--- src/rtl/bus_port_fifo_pkg.sv ---
// Shared definitions for the bus port: ID field geometry, default broadcast
// ID and the occupancy-counter width helper.
package bus_port_fifo_pkg;

  localparam int          ID_W         = 8;
  localparam logic [7:0]  BROADCAST_ID = 8'hFF;

  // A counter must reach depth itself, so it needs one bit beyond the address.
  function automatic int cnt_width(input int depth);
    return $clog2(depth) + 1;
  endfunction

endpackage

--- src/rtl/sync_fifo.sv ---
// Generic first-word-fall-through FIFO with occupancy count; a read on the
// same edge as a write frees the slot, so a full queue can still accept.
module sync_fifo
  import bus_port_fifo_pkg::*;
#(
  parameter int width = 16,
  parameter int depth = 8
) (
  input  logic                         clk,
  input  logic                         reset,
  input  logic                         wr,
  input  logic [width-1:0]             wr_data,
  input  logic                         rd,
  output logic [width-1:0]             rd_data,
  output logic                         full,
  output logic                         empty,
  output logic [cnt_width(depth)-1:0]  cnt
);

  localparam int aw = $clog2(depth);
  localparam int cw = cnt_width(depth);

  // Head must be visible combinationally, so storage is read asynchronously.
  logic [width-1:0] mem [depth];
  logic [aw-1:0]    wr_ptr_reg, rd_ptr_reg;
  logic [cw-1:0]    cnt_reg, cnt_next;
  logic             wr_en, rd_en;

  assign empty = (cnt_reg == '0);
  assign full  = (cnt_reg == cw'(depth));
  assign rd_en = rd && !empty;
  assign wr_en = wr && (!full || rd_en);

  always_comb begin
    cnt_next = cnt_reg;
    if (wr_en && !rd_en) cnt_next = cnt_reg + 1'b1;
    else if (rd_en && !wr_en) cnt_next = cnt_reg - 1'b1;
  end

  always_ff @(posedge clk) begin
    if (!reset) begin
      wr_ptr_reg <= '0;
      rd_ptr_reg <= '0;
      cnt_reg    <= '0;
    end else begin
      if (wr_en) wr_ptr_reg <= wr_ptr_reg + 1'b1;
      if (rd_en) rd_ptr_reg <= rd_ptr_reg + 1'b1;
      cnt_reg <= cnt_next;
    end
  end

  always_ff @(posedge clk) begin
    if (reset && wr_en) mem[wr_ptr_reg] <= wr_data;
  end

  assign rd_data = empty ? '0 : mem[rd_ptr_reg];
  assign cnt     = cnt_reg;

endmodule

--- src/rtl/bus_port_fifo.sv ---
// Bus terminal: host TX queue toward the arbiter, ID-filtered RX queue from
// the bus, plus sticky overflow/drop flags.
module bus_port_fifo
  import bus_port_fifo_pkg::*;
#(
  parameter int         pckg_sz   = 16,
  parameter int         deep_fifo = 8,
  parameter logic [7:0] my_id     = 8'h00,
  parameter logic [7:0] broadcast = BROADCAST_ID
) (
  input  logic                             clk,
  input  logic                             reset,
  input  logic                             tx_wr,
  input  logic [pckg_sz-1:0]               tx_data,
  output logic                             tx_full,
  output logic [cnt_width(deep_fifo)-1:0]  tx_cnt,
  output logic                             pndng,
  output logic [pckg_sz-1:0]               D_pop,
  input  logic                             pop,
  input  logic                             push,
  input  logic [pckg_sz-1:0]               D_push,
  input  logic                             rx_rd,
  output logic [pckg_sz-1:0]               rx_data,
  output logic                             rx_valid,
  output logic [cnt_width(deep_fifo)-1:0]  rx_cnt,
  output logic                             tx_ovf,
  output logic                             rx_drop,
  input  logic                             clr_flags
);

  logic            tx_empty, rx_empty, rx_full;
  logic            id_match, rx_wr;
  logic [ID_W-1:0] push_id;
  logic            tx_ovf_reg, tx_ovf_next, rx_drop_reg, rx_drop_next;

  assign push_id  = D_push[pckg_sz-1 -: ID_W];
  assign id_match = (push_id == my_id) || (push_id == broadcast);
  assign rx_wr    = push && id_match;

  sync_fifo #(.width(pckg_sz), .depth(deep_fifo)) u_tx_fifo (
    .clk(clk), .reset(reset),
    .wr(tx_wr), .wr_data(tx_data),
    .rd(pop), .rd_data(D_pop),
    .full(tx_full), .empty(tx_empty), .cnt(tx_cnt)
  );

  sync_fifo #(.width(pckg_sz), .depth(deep_fifo)) u_rx_fifo (
    .clk(clk), .reset(reset),
    .wr(rx_wr), .wr_data(D_push),
    .rd(rx_rd), .rd_data(rx_data),
    .full(rx_full), .empty(rx_empty), .cnt(rx_cnt)
  );

  assign pndng    = !tx_empty;
  assign rx_valid = !rx_empty;

  // A new loss event outranks a clear in the same cycle.
  always_comb begin
    tx_ovf_next  = tx_ovf_reg;
    rx_drop_next = rx_drop_reg;
    if (tx_wr && tx_full && !pop) tx_ovf_next = 1'b1;
    else if (clr_flags)           tx_ovf_next = 1'b0;
    if (rx_wr && rx_full && !rx_rd) rx_drop_next = 1'b1;
    else if (clr_flags)             rx_drop_next = 1'b0;
  end

  always_ff @(posedge clk) begin
    if (!reset) begin
      tx_ovf_reg  <= 1'b0;
      rx_drop_reg <= 1'b0;
    end else begin
      tx_ovf_reg  <= tx_ovf_next;
      rx_drop_reg <= rx_drop_next;
    end
  end

  assign tx_ovf  = tx_ovf_reg;
  assign rx_drop = rx_drop_reg;

endmodule
--- config.mk ---
export PLATFORM = ihp-sg13g2
export DESIGN_NAME = bus_port_fifo
export DESIGN_NICKNAME = d
export VERILOG_FILES = /design/src/rtl/bus_port_fifo_pkg.sv /design/src/rtl/sync_fifo.sv /design/src/rtl/bus_port_fifo.sv
export SDC_FILE = /design/constraint.sdc
export NUM_CORES = 1
export LEC_CHECK = 0
export BUFFER_PORTS_ARGS = -buffer_cell sg13g2_buf_2
export CAP_MARGIN = 20
export CORE_MARGIN = 24
export CORE_UTILIZATION = 34
export CTS_CLUSTER_SIZE = 8
export DETAILED_ROUTE_END_ITERATION = 16
export GPL_TIMING_DRIVEN = 1
export SYNTH_ARGS = -nofsm -noshare
export SYNTH_HDL_FRONTEND = slang
export SYNTH_SLANG_ARGS = --single-unit
--- constraint.sdc ---
create_clock -name clk -period 1.9 [get_ports clk]
set_input_delay 0.38 -clock clk [delete_from_list [all_inputs] [get_ports clk]]
set_output_delay 0.38 -clock clk [all_outputs]
set_load 0.005 [all_outputs]
* After elaboration in Yosys (flattened, before gate mapping)
Memories as Yosys holds them, arrays and structs flattened. A register that Yosys moved wholly into a read port is not among the register bits.
Cells that the tools add are included.
** Storage, ports and cells
- Logic and storage cells :: 73
- Input bits :: 39
- Register bits after elaboration :: 22
- Memories kept :: 2
- Bits in writable memories :: 256
** Memory list
- u_rx_fifo.mem :: words 8, width 16, rd ports 1, clocked after Yosys merged registers in 1, wr ports 1, RTL line sync_fifo.sv:24 : logic [width-1:0] mem [depth];
- u_tx_fifo.mem :: words 8, width 16, rd ports 1, clocked after Yosys merged registers in 1, wr ports 1, RTL line sync_fifo.sv:24
** Cells by class
- Reduce and logical (&&, ||, !) cells :: 35
- Eq/ne operators :: 3
- Muxes and demuxes :: 17
- $add $sub $neg :: 8
** Operators by type and width (number)
- $mux 16 :: 2
- $mux 4 :: 4
- $logic_and 1x1->1 :: 15
- $add 3x1->3 const B :: 4
- $mux 3 :: 4
- $logic_not 1->1 :: 10
- $add 4x1->4 const B :: 2
- $eq 4x4->1 const B :: 2
- $eq 8x8->1 const B :: 1
- $logic_not 4->1 :: 2
- $logic_not 8->1 :: 1
- $reduce_bool 2->1 :: 4
- $sub 4x1->4 const B :: 2
- $mux 1 :: 7
- $logic_or 1x1->1 :: 3

* Logic depth before layout (Yosys ltp)
Gate-level depths: netlist of run 1.
- Depth after elaboration :: 9
- Depth in mapped cells :: 10
- Gate-level depth less buffers :: 6

* Modules after synthesis
A second synthesis of run 1 with hierarchy kept.
** Second synthesis, totals
- Cells, all modules :: 981
- Area total of the unflattened synthesis :: 24935.2 um^2
** By module, submodules not included
- sync_fifo :: times used 2, cells each 481, seq. area each 6907.4 um^2, area each 12328.8 um^2
- bus_port_fifo :: times used 1, cells each 19, seq. area each 98.0 um^2, area each 277.5 um^2

* Worst setup path after synthesis of run 1
Ideal clock, no wire load.
- Path type :: input to register
- Start :: in D_push[15]
- End :: mem u_rx_fifo.mem[1][6]
- Slack :: 278 ps
- Arrival time :: 1500 ps
- Library setup time :: 122 ps
- Stages :: 10
- Cell sequence :: buf_4 -> and4_1 -> a22oi_1 -> buf_4 -> or2_2 -> buf_8 -> nor4_2 -> buf_8 -> buf_8 -> mux2_1
** Between the ends
- Cells in the longest elaborated chain, start to end :: 7
- Elaborated cells between the ends (all ways) :: 8
- Those cells by class :: 1 x eq/ne; 2 x mux; 5 x reduce/logical
** RTL lines
- start: declaration :: RTL line bus_port_fifo.sv:21 : input logic [pckg_sz-1:0] D_push,
- $eq 8x8->1 or $logic_not 8->1 (tied branches) :: RTL line bus_port_fifo.sv:37 : assign id_match = (push_id == my_id) || (push_id == broadcast);
- $logic_or 1x1->1 * :: RTL line bus_port_fifo.sv:37
- $logic_and 1x1->1 * :: RTL line bus_port_fifo.sv:38 : assign rx_wr = push && id_match;
- $logic_and 1x1->1 * :: RTL line sync_fifo.sv:32 : assign wr_en = wr && (!full || rd_en);
- $logic_and 1x1->1 * :: RTL line sync_fifo.sv:53 : if (reset && wr_en) mem[wr_ptr_reg] <= wr_data;
- $mux 1 * :: RTL line sync_fifo.sv:53
- $mux 1 (implied by the code) * :: RTL line sync_fifo.sv:53
- end: declaration :: RTL line sync_fifo.sv:24
Mark *: on every way between the ends. The rest lies on a longest branch, timed or not.

==> impl_metrics.py, run 1 <==
metrics = {
    "synth": {
        "synth_cell_types": 40,
        "syn_inst": 997,
        "ys_seq_area_frac": 0.567,
        "syn_area_sq_mm": 0.0245,
        "synthDominantCellAreaShare": 0.567,
        "ys_ff_latch": 284,
        "synth_largest_area_cell": "dfrbpq_1",
        "synth_area_leaders": "dfrbpq_1 57%, mux2_1 16%, mux4_1 9.9%",
        "synthFlopType": "dfrbpq_1",
        "yosysWarnings": 1,
        "syn_avg_cell_area_sq_um": 24.6,
    },
    "pwr": {
        "clkPwrFrac": 0.343,
        "ir_drop_uv": 8770,
        "leakage_nw": 2800,
        "p_int_mw": 12.6,
        "p_seq_frac": 0.573,
        "power_density_mw_per_mm2": 521,
        "pwr-share-comb": 0.084,
        "power_switching_mw": 2.56,
        "switching_share": 0.169,
    },
    "detailed_routing": {
        "wl_per_cell_um": 30.2,
        "wl_metal3_um": 18600,
        "wirelength_um": 42600,
        "num_vias": 8039,
        "wl_metal2_um": 23500,
        "drt_iter0_drc": 346,
        "ant_nets": 0,
        "wl_metal4_um": 498,
        "drc": 0,
        "drt_pass1_iterations": 4,
        "viasPerCell": 5.71,
    },
    "sta": {
        "hold_viol_final": 0,
        "slew_viol_final": 0,
        "fmax_ghz": 0.575,
        "setup_tns_ps": 0,
        "drv_fanout": 0,
        "hold_ws_ps": 299,
        "fin_skew_ps": 8.43,
        "post-route-min-period_ps": 1740,
        "rsz0062_at_grt": "false",
        "slew_headroom": 0.842,
        "tightest_slew_ps": 396,
        "setup_violations": 0,
        "min_period_over_period": 0.916,
    },
    "final_layout": {
        "n_fill_cell": 4148,
        "reg.largest.list": "u_rx_fifo.mem x128, u_tx_fifo.mem x128",
        "fin_nets": 1444,
        "drive_gt1_frac": 0.149,
        "areaGrowthSynthToFinish_pct": 19.0,
        "diodes": 0,
    },
    "die": {
        "start_util": 0.345,
        "die_w_um": 317,
        "ios": 84,
        "placementRows": 70,
        "die_h_um": 317,
        "coreArea_sq_mm": 0.0710,
        "dieArea_sq_mm": 0.100,
        "tap_cells": 0,
    },
    "setup_path": {
        "end_kind": "primary output",
        "cp_max_fo": 8,
        "path_buf_inv": 3,
        "cp_slowest_stage_delay_ps": 340,
        "worstSetupPathType": "reg -> out",
        "critPathSlowestCell": "dfrbpq_1",
        "path_cells": "buf_8 -> buf_1 -> mux4_1 -> nand2b_1 -> a21oi_1 -> buf_2",
        "worstPathRequired_ps": 1520,
        "crit_family": "buffers and inverters",
        "cp-start-kind": "flip-flop",
        "arrival_ps": 1360,
    },
    "clock_network": {
        "root_buffer": "buf_8",
        "cts_buffers": 45,
        "clk_latency_ps": 320,
        "cts_sinks": 284,
        "htreeDepth": 3,
        "cts_tree": "done",
        "clock_path_buffers": 3,
        "clkTransAtPathRegs_ps": 30,
    },
    "worst_hold_path": {
        "hold_path.class": "reg -> reg",
    },
    "global_route": {
        "grtUsagemetal2": 0.141,
        "grt_remaining_overflow": 0,
        "grt_usage": 0.0569,
        "grt_max_degree": 9,
        "grt_antenna_before_repair": 0,
        "grt_busiest_layer": "Metal2",
        "metal4_usage": 0.000897,
        "grt_pass1_wl_um": 65800,
        "grt_pass1_vias": 9022,
        "metal3_usage": 0.0908,
    },
    "status": {
        "outcome": "finished clean",
    },
    "placement": {
        "gp_congestion": 0.469,
        "dp_hpwl_um": 31600,
        "port_buffers": 83,
    },
    "job": {
        "drv_cap": 0,
    },
}
-- final timing paths --
path                            start                  end  slack [ps]  cells after the start
hold / removal    u_rx_fifo.mem[5][9]  u_rx_fifo.mem[5][9]         300                      2
hold reg to reg   u_rx_fifo.mem[5][9]  u_rx_fifo.mem[5][9]         300                      2
setup / recovery            flip-flop          rx_data[10]         160                      6
setup reg to reg     u_rx_fifo.cnt[1]  u_rx_fifo.mem[6][0]         280                      6
-- cell usage after synthesis (all sizes together), types with 12 or more instances --
library cell / instances
nand2b: 42
inv: 50
nor3: 13
mux4: 64
mux2: 221
a21oi: 36
buf: 103
nor2: 24
o21ai: 47
dfrbpq: 284
nor4: 12
nand2: 46
-- area by class of cell --
class,count,area [sq um],share of cell area
multi-input cells,558,9080,0.311
inverters,50,274,0.00939
repair buffers,182,1820,0.0624
flip-flops and latches,284,13900,0.477
tie cells,284,2060,0.0706
clock inverters,1,10.9,0.000373
clock buffers,49,2030,0.0694
-- layer usage --
layer	part of all wire	up-vias
Metal1	-	4343
Metal2	0.55	3636
Metal3	0.44	60
Metal4	0.012	0
Metal5	0	-
-- metrics by stage --
step                power, mW   util  std cells  setup WS [ps]  instance area (sq um)
floorplan                9.64      -       1280            278                  26600
global placement         10.0  0.382       1357           11.1                  27100
detailed placement       10.1  0.382       1357          -14.6                  27100
CTS                      15.3  0.411       1407           21.2                  29100
global route             15.7  0.411       1408           30.2                  29200
finish                   15.2  0.411       1408            160                  29200
-- cells in the final DEF (no fill, tap or decap), types with 5 or more instances in the layout --
cell	instances
nor2_1	24
buf_4	10
nand3b_1	6
buf_2	110
and2_1	5
mux2_1	215
mux2_2	6
a21oi_1	36
dfrbpq_1	282
nor4_1	7
nor4_2	5
tiehi	284
xnor2_1	6
a22oi_1	5
inv_1	49
mux4_1	64
buf_16	40
o21ai_1	47
nor3_1	9
nand3_1	6
buf_8	23
xor2_1	5
nand2b_1	41
nand2_1	44
buf_1	48
-- power groups by stage --
stage                     sequential [mW]  clock (mW)  combinational (mW)
final                                8.72        5.21                1.28
after global routing                 8.75        5.52                1.42
after CTS                            8.72        5.30                1.29
after detailed placement             8.78           0                1.28
after global placement               8.77           0                1.27
after floorplan                      8.70           0               0.936
-- tightest hold or removal path, delay by kind of cell (launching register included) --
family | cells | cell delay (ps)
buffers and inverters | 1 | 30
AO/OA/AOI/OAI | 1 | 50
flip-flops | 1 | 180
-- timing repair --
item                                    in CTS  in global routing
hold buffers                                 0                  0
resized for setup                            2                  6
endpoints found under the setup margin      14                 23
setup buffers                                0                  1
pin swaps                                    0                  0
hold endpoints to repair                     0                  0
-- cells by family after synthesis --
| kind of cell | synth area share |
|---|---|
| mux | 0.263 |
| flops | 0.567 |
| simple gates | 0.0664 |
| buf+inv | 0.0624 |
| compound gates | 0.0335 |
| xor+xnor | 0.00651 |
| other cells | 0.000296 |
No activity file was read; power rests on OpenSTA's default activity.
==> inputs of run 2 (changes only) <==
- BUFFER_PORTS_ARGS: -buffer_cell sg13g2_buf_2 -> -buffer_cell sg13g2_buf_1
==> impl_metrics.py, run 2 (synthesis results as in run 1) <==
metrics = {
    "status": {
        "outcome": "finished clean",
    },
    "final_layout": {
        "areaGrowthSynthToFinish_pct": 19.2,
        "fin_nets": 1458,
        "drive_gt1_frac": 0.0948,
        "regArea_sq_mm": 0.0139,
        "final_cell_mix": "284 x tiehi, 282 x dfrbpq_1, 215 x mux2_1, 137 x buf_1, 64 x mux4_1",
        "multi_input_area_sq_mm": 0.00909,
        "finalInstanceArea_sq_mm": 0.0292,
        "diodes": 0,
        "reg.largest.list": "u_rx_fifo.mem x128, u_tx_fifo.mem x128",
        "final_common_cell": "tiehi",
        "fin_cells": 1424,
        "n_fill_cell": 4142,
    },
    "detailed_routing": {
        "drc": 0,
        "drt_pass1_iterations": 4,
        "wirelength_um": 41400,
        "wl_per_cell_um": 29.1,
        "viasPerCell": 5.60,
        "ant_nets": 0,
        "drt_iter0_drc": 325,
        "num_vias": 7970,
    },
    "sta": {
        "min_period_over_period": 0.918,
        "drv_fanout": 0,
        "slew_viol_final": 0,
        "hold_ws_ps": 282,
        "rsz0062_at_grt": "false",
        "tightest_slew_ps": 403,
        "post-route-min-period_ps": 1740,
        "setup_tns_ps": 0,
        "hold_viol_final": 0,
        "setup_violations": 0,
        "fin_skew_ps": 9.99,
        "slew_headroom": 0.839,
        "fmax_ghz": 0.573,
    },
    "die": {
        "die_w_um": 317,
        "start_util": 0.345,
        "tap_cells": 0,
        "ios": 84,
        "placementRows": 70,
        "coreArea_sq_mm": 0.0710,
        "dieArea_sq_mm": 0.100,
        "die_h_um": 317,
    },
    "global_route": {
        "grt_max_degree": 9,
        "grt_usage": 0.0548,
        "grt_remaining_overflow": 0,
        "grt_pass1_wl_um": 63400,
        "grt_antenna_before_repair": 0,
        "grt_pass1_vias": 8797,
    },
    "clock_network": {
        "root_buffer": "buf_8",
        "clock_path_buffers": 3,
        "cts_buffers": 45,
        "clk_latency_ps": 320,
        "htreeDepth": 3,
        "cts_tree": "done",
        "clkTransAtPathRegs_ps": 30,
        "cts_sinks": 284,
    },
    "job": {
        "drv_cap": 0,
    },
    "placement": {
        "gp_congestion": 0.467,
        "dp_hpwl_um": 31400,
        "dpl.cell_count": 1367,
        "place_area_sq_mm": 0.0271,
        "port_buffers": 83,
    },
    "setup_path": {
        "worstPathRequired_ps": 1520,
        "cp-start-kind": "flip-flop",
        "arrival_ps": 1360,
        "cp_max_fo": 7,
        "worstSetupPathType": "reg -> out",
        "end_kind": "primary output",
    },
    "worst_hold_path": {
        "hold_path.class": "in -> reg",
    },
    "pwr": {
        "power_density_mw_per_mm2": 519,
        "leakage_nw": 2800,
        "ir_drop_uv": 10200,
    },
}
[run 2: power breakdown]
part | switching (mW) | total, mW | internal [mW]
logic | 0.585 | 1.27 | 0.685
registers | 0.168 | 8.71 | 8.54
clock network | 1.78 | 5.18 | 3.40
[run 2: layer usage]
metal	vias up	track usage	routed length [um]
Metal1	4370	-	-
Metal2	3562	0.135	22900
Metal5	-	0	0
Metal3	38	0.0888	18300
Metal4	0	0.0000854	204
[run 2: what timing repair did]
item	in CTS	in global routing
gates resized for setup	1	11
hold buffers	0	0
setup endpoints to repair	12	22
pin swaps	1	1
cloned	0	0
setup buffers	0	5
[run 2: final timing paths]
check / cells after the start / slack (ps) / end / start
setup / recovery: 6 / 160 / rx_data[11] / u_rx_fifo.cnt[0]
hold / removal: 3 / 280 / u_rx_fifo.cnt[3] / reset
setup reg to reg: 6 / 280 / u_rx_fifo.mem[6][6] / u_rx_fifo.cnt[1]
hold reg to reg: 2 / 300 / u_rx_fifo.mem[1][15] / u_rx_fifo.mem[1][15]
[run 2: area by class of cell]
cell class / count / area share
clock inverters: 3 / 0.000621
flip-flops and latches: 284 / 0.476
repair buffers: 196 / 0.0628
tie cells: 284 / 0.0705
inverters: 50 / 0.00938
multi-input cells: 558 / 0.311
clock buffers: 49 / 0.0694
[run 2: through the flow]
stage	setup slack [ps]	utilization	total power, mW
after floorplan	278	-	9.64
after global placement	-23.7	0.382	9.99
after detailed placement	-58.4	0.382	10.0
after CTS	7.13	0.411	15.2
after global routing	0.595	0.412	15.6
final	156	0.412	15.2
[run 2: worst max-delay path: stages, from the launching register on]
cell and delay (ps):
dfrbpq_2 210, buf_2 110, nor4_2 250, buf_4 190
buf_1 130, a21oi_1 60, buf_1 90
==> inputs of run 3 (changes only) <==
- CELL_PAD_IN_SITES_DETAIL_PLACEMENT: not set -> 0
- CELL_PAD_IN_SITES_GLOBAL_PLACEMENT: not set -> 1
- CORE_UTILIZATION: 34 -> 25
- CTS_CLUSTER_DIAMETER: not set -> 100
- PLACE_DENSITY_LB_ADDON: not set -> 0.1
==> impl_metrics.py, run 3 (synthesis results as in run 1) <==
metrics = {
    "placement": {
        "dp_hpwl_um": 36200,
        "port_buffers": 83,
        "place_area_sq_mm": 0.0272,
        "gp_congestion": 0.486,
    },
    "die": {
        "placementRows": 82,
        "start_util": 0.253,
        "die_w_um": 361,
        "coreArea_sq_mm": 0.0970,
        "dieArea_sq_mm": 0.130,
        "tap_cells": 0,
        "die_h_um": 361,
        "ios": 84,
    },
    "final_layout": {
        "finalInstanceArea_sq_mm": 0.0295,
        "areaGrowthSynthToFinish_pct": 20.2,
        "regArea_sq_mm": 0.0139,
        "reg.largest.list": "u_rx_fifo.mem x128, u_tx_fifo.mem x128",
        "fin_util": 0.304,
        "diodes": 0,
        "drive_gt1_frac": 0.0953,
        "fin_nets": 1460,
        "final_cell_mix": "284 x tiehi, 281 x dfrbpq_1, 215 x mux2_1, 140 x buf_1, 64 x mux4_1",
        "n_fill_cell": 6254,
        "final_common_cell": "tiehi",
        "multi_input_area_sq_mm": 0.00909,
    },
    "setup_path": {
        "cp_max_fo": 8,
        "worstSetupPathType": "reg -> out",
        "worstPathRequired_ps": 1520,
        "arrival_ps": 1340,
        "end_kind": "primary output",
        "cp-start-kind": "flip-flop",
        "r2r-start": "u_tx_fifo.cnt[3]",
    },
    "sta": {
        "fmax_ghz": 0.582,
        "setup_tns_ps": 0,
        "post-route-min-period_ps": 1720,
        "min_period_over_period": 0.904,
        "tightest_slew_ps": 327,
        "setup_violations": 0,
        "slew_headroom": 0.870,
        "slew_viol_final": 0,
        "fin_skew_ps": 6.35,
        "drv_fanout": 0,
        "hold_viol_final": 0,
        "rsz0062_at_grt": "true",
    },
    "detailed_routing": {
        "viasPerCell": 5.59,
        "wl_per_cell_um": 34.0,
        "wl_metal2_um": 24600,
        "num_vias": 7972,
        "wl_metal3_um": 23800,
        "wl_metal4_um": 79,
        "wirelength_um": 48500,
        "drt_iter0_drc": 212,
        "drc": 0,
        "ant_nets": 0,
        "drt_pass1_iterations": 4,
    },
    "global_route": {
        "grt_pass1_wl_um": 71400,
        "grt_antenna_before_repair": 0,
        "grt_usage": 0.0488,
        "grt_remaining_overflow": 0,
        "grt_pass1_vias": 9068,
        "grt_max_degree": 9,
    },
    "pwr": {
        "p_int_mw": 13.0,
        "power_density_mw_per_mm2": 532,
        "clkPwrFrac": 0.365,
        "power_switching_mw": 2.72,
        "switching_share": 0.173,
        "ir_drop_uv": 4650,
        "leakage_nw": 4400,
        "p_total_mw": 15.7,
        "p_seq_frac": 0.555,
        "pwr-share-comb": 0.080,
    },
    "clock_network": {
        "htreeDepth": 3,
        "clkTransAtPathRegs_ps": 20,
        "postCtsSetupRepairBufs": 0,
        "root_buffer": "buf_16",
        "clk_latency_ps": 280,
        "cts_tree": "done",
        "clock_path_buffers": 3,
        "hold_buffers": 0,
        "cts_buffers": 46,
        "cts_sinks": 284,
    },
    "job": {
        "drv_cap": 0,
    },
    "worst_hold_path": {
        "hold_path.class": "reg -> reg",
        "hp-start": "u_rx_fifo.mem[1][10]",
    },
    "status": {
        "outcome": "finished clean",
    },
}
[run 3: cell types whose count changed in the layout (fill, tap and decap cells not counted), moves of 2 or more]
| cell | before | now |
|---|---|---|
| inv_4 | 0 | 2 |
| buf_16 | 40 | 49 |
| buf_4 | 16 | 8 |
| buf_8 | 24 | 20 |
| buf_1 | 137 | 140 |
[run 3: critical path, stage by stage (launching register included)]
cell and delay, ps:
dfrbpq_1 310, buf_4 210, buf_2 170, mux4_1 140, nand2b_1 70, a21oi_1 80, buf_1 90
[run 3: power groups by stage]
| stage | registers (mW) | clock network, mW | logic, mW |
|---|---|---|---|
| 4_1_cts | 8.72 | 5.84 | 1.29 |
| 2_1_floorplan | 8.70 | 0 | 0.936 |
| 3_5_place_dp | 8.78 | 0 | 1.28 |
| 3_3_place_gp | 8.78 | 0 | 1.29 |
| 5_1_grt | 8.75 | 6.08 | 1.42 |
| 6_report | 8.71 | 5.73 | 1.25 |
[run 3: area by class of cell]
type / instances / area share
timing repair buffer: 197 / 0.0634
multi-input combinational: 558 / 0.308
tie: 284 / 0.0699
clock inverter: 5 / 0.00135
clock buffer: 49 / 0.0754
sequential: 284 / 0.472
inverter: 50 / 0.00930
[run 3: per-layer routing]
layer,share of wire,track usage,up-vias
Metal1,-,-,4386
Metal2,0.51,0.107,3565
Metal3,0.49,0.0890,21
Metal4,0.0016,0,0
Metal5,0,0,-
[run 3: worst paths after layout]
| path | cells after the start | slack [ps] | to |
|---|---|---|---|
| hold / removal | 2 | 300 | u_rx_fifo.mem[1][10] |
| setup / recovery | 6 | 180 | rx_data[5] |
| hold reg to reg | 2 | 300 | u_rx_fifo.mem[1][10] |
| setup reg to reg | 6 | 240 | u_tx_fifo.mem[4][3] |
[run 3: stage by stage]
step	setup WS [ps]	hold slack, ps	instances
floorplan	278	276	1280
global placement	-20.6	289	1373
detailed placement	-61.2	292	1373
CTS	3.43	300	1427
global route	-16.2	314	1427
finish	182	296	1427
[run 3: timing repair]
item                                    in CTS  in global routing
resized for setup                            1                  7
gates cloned                                 0                  0
endpoints found under the setup margin       2                 25
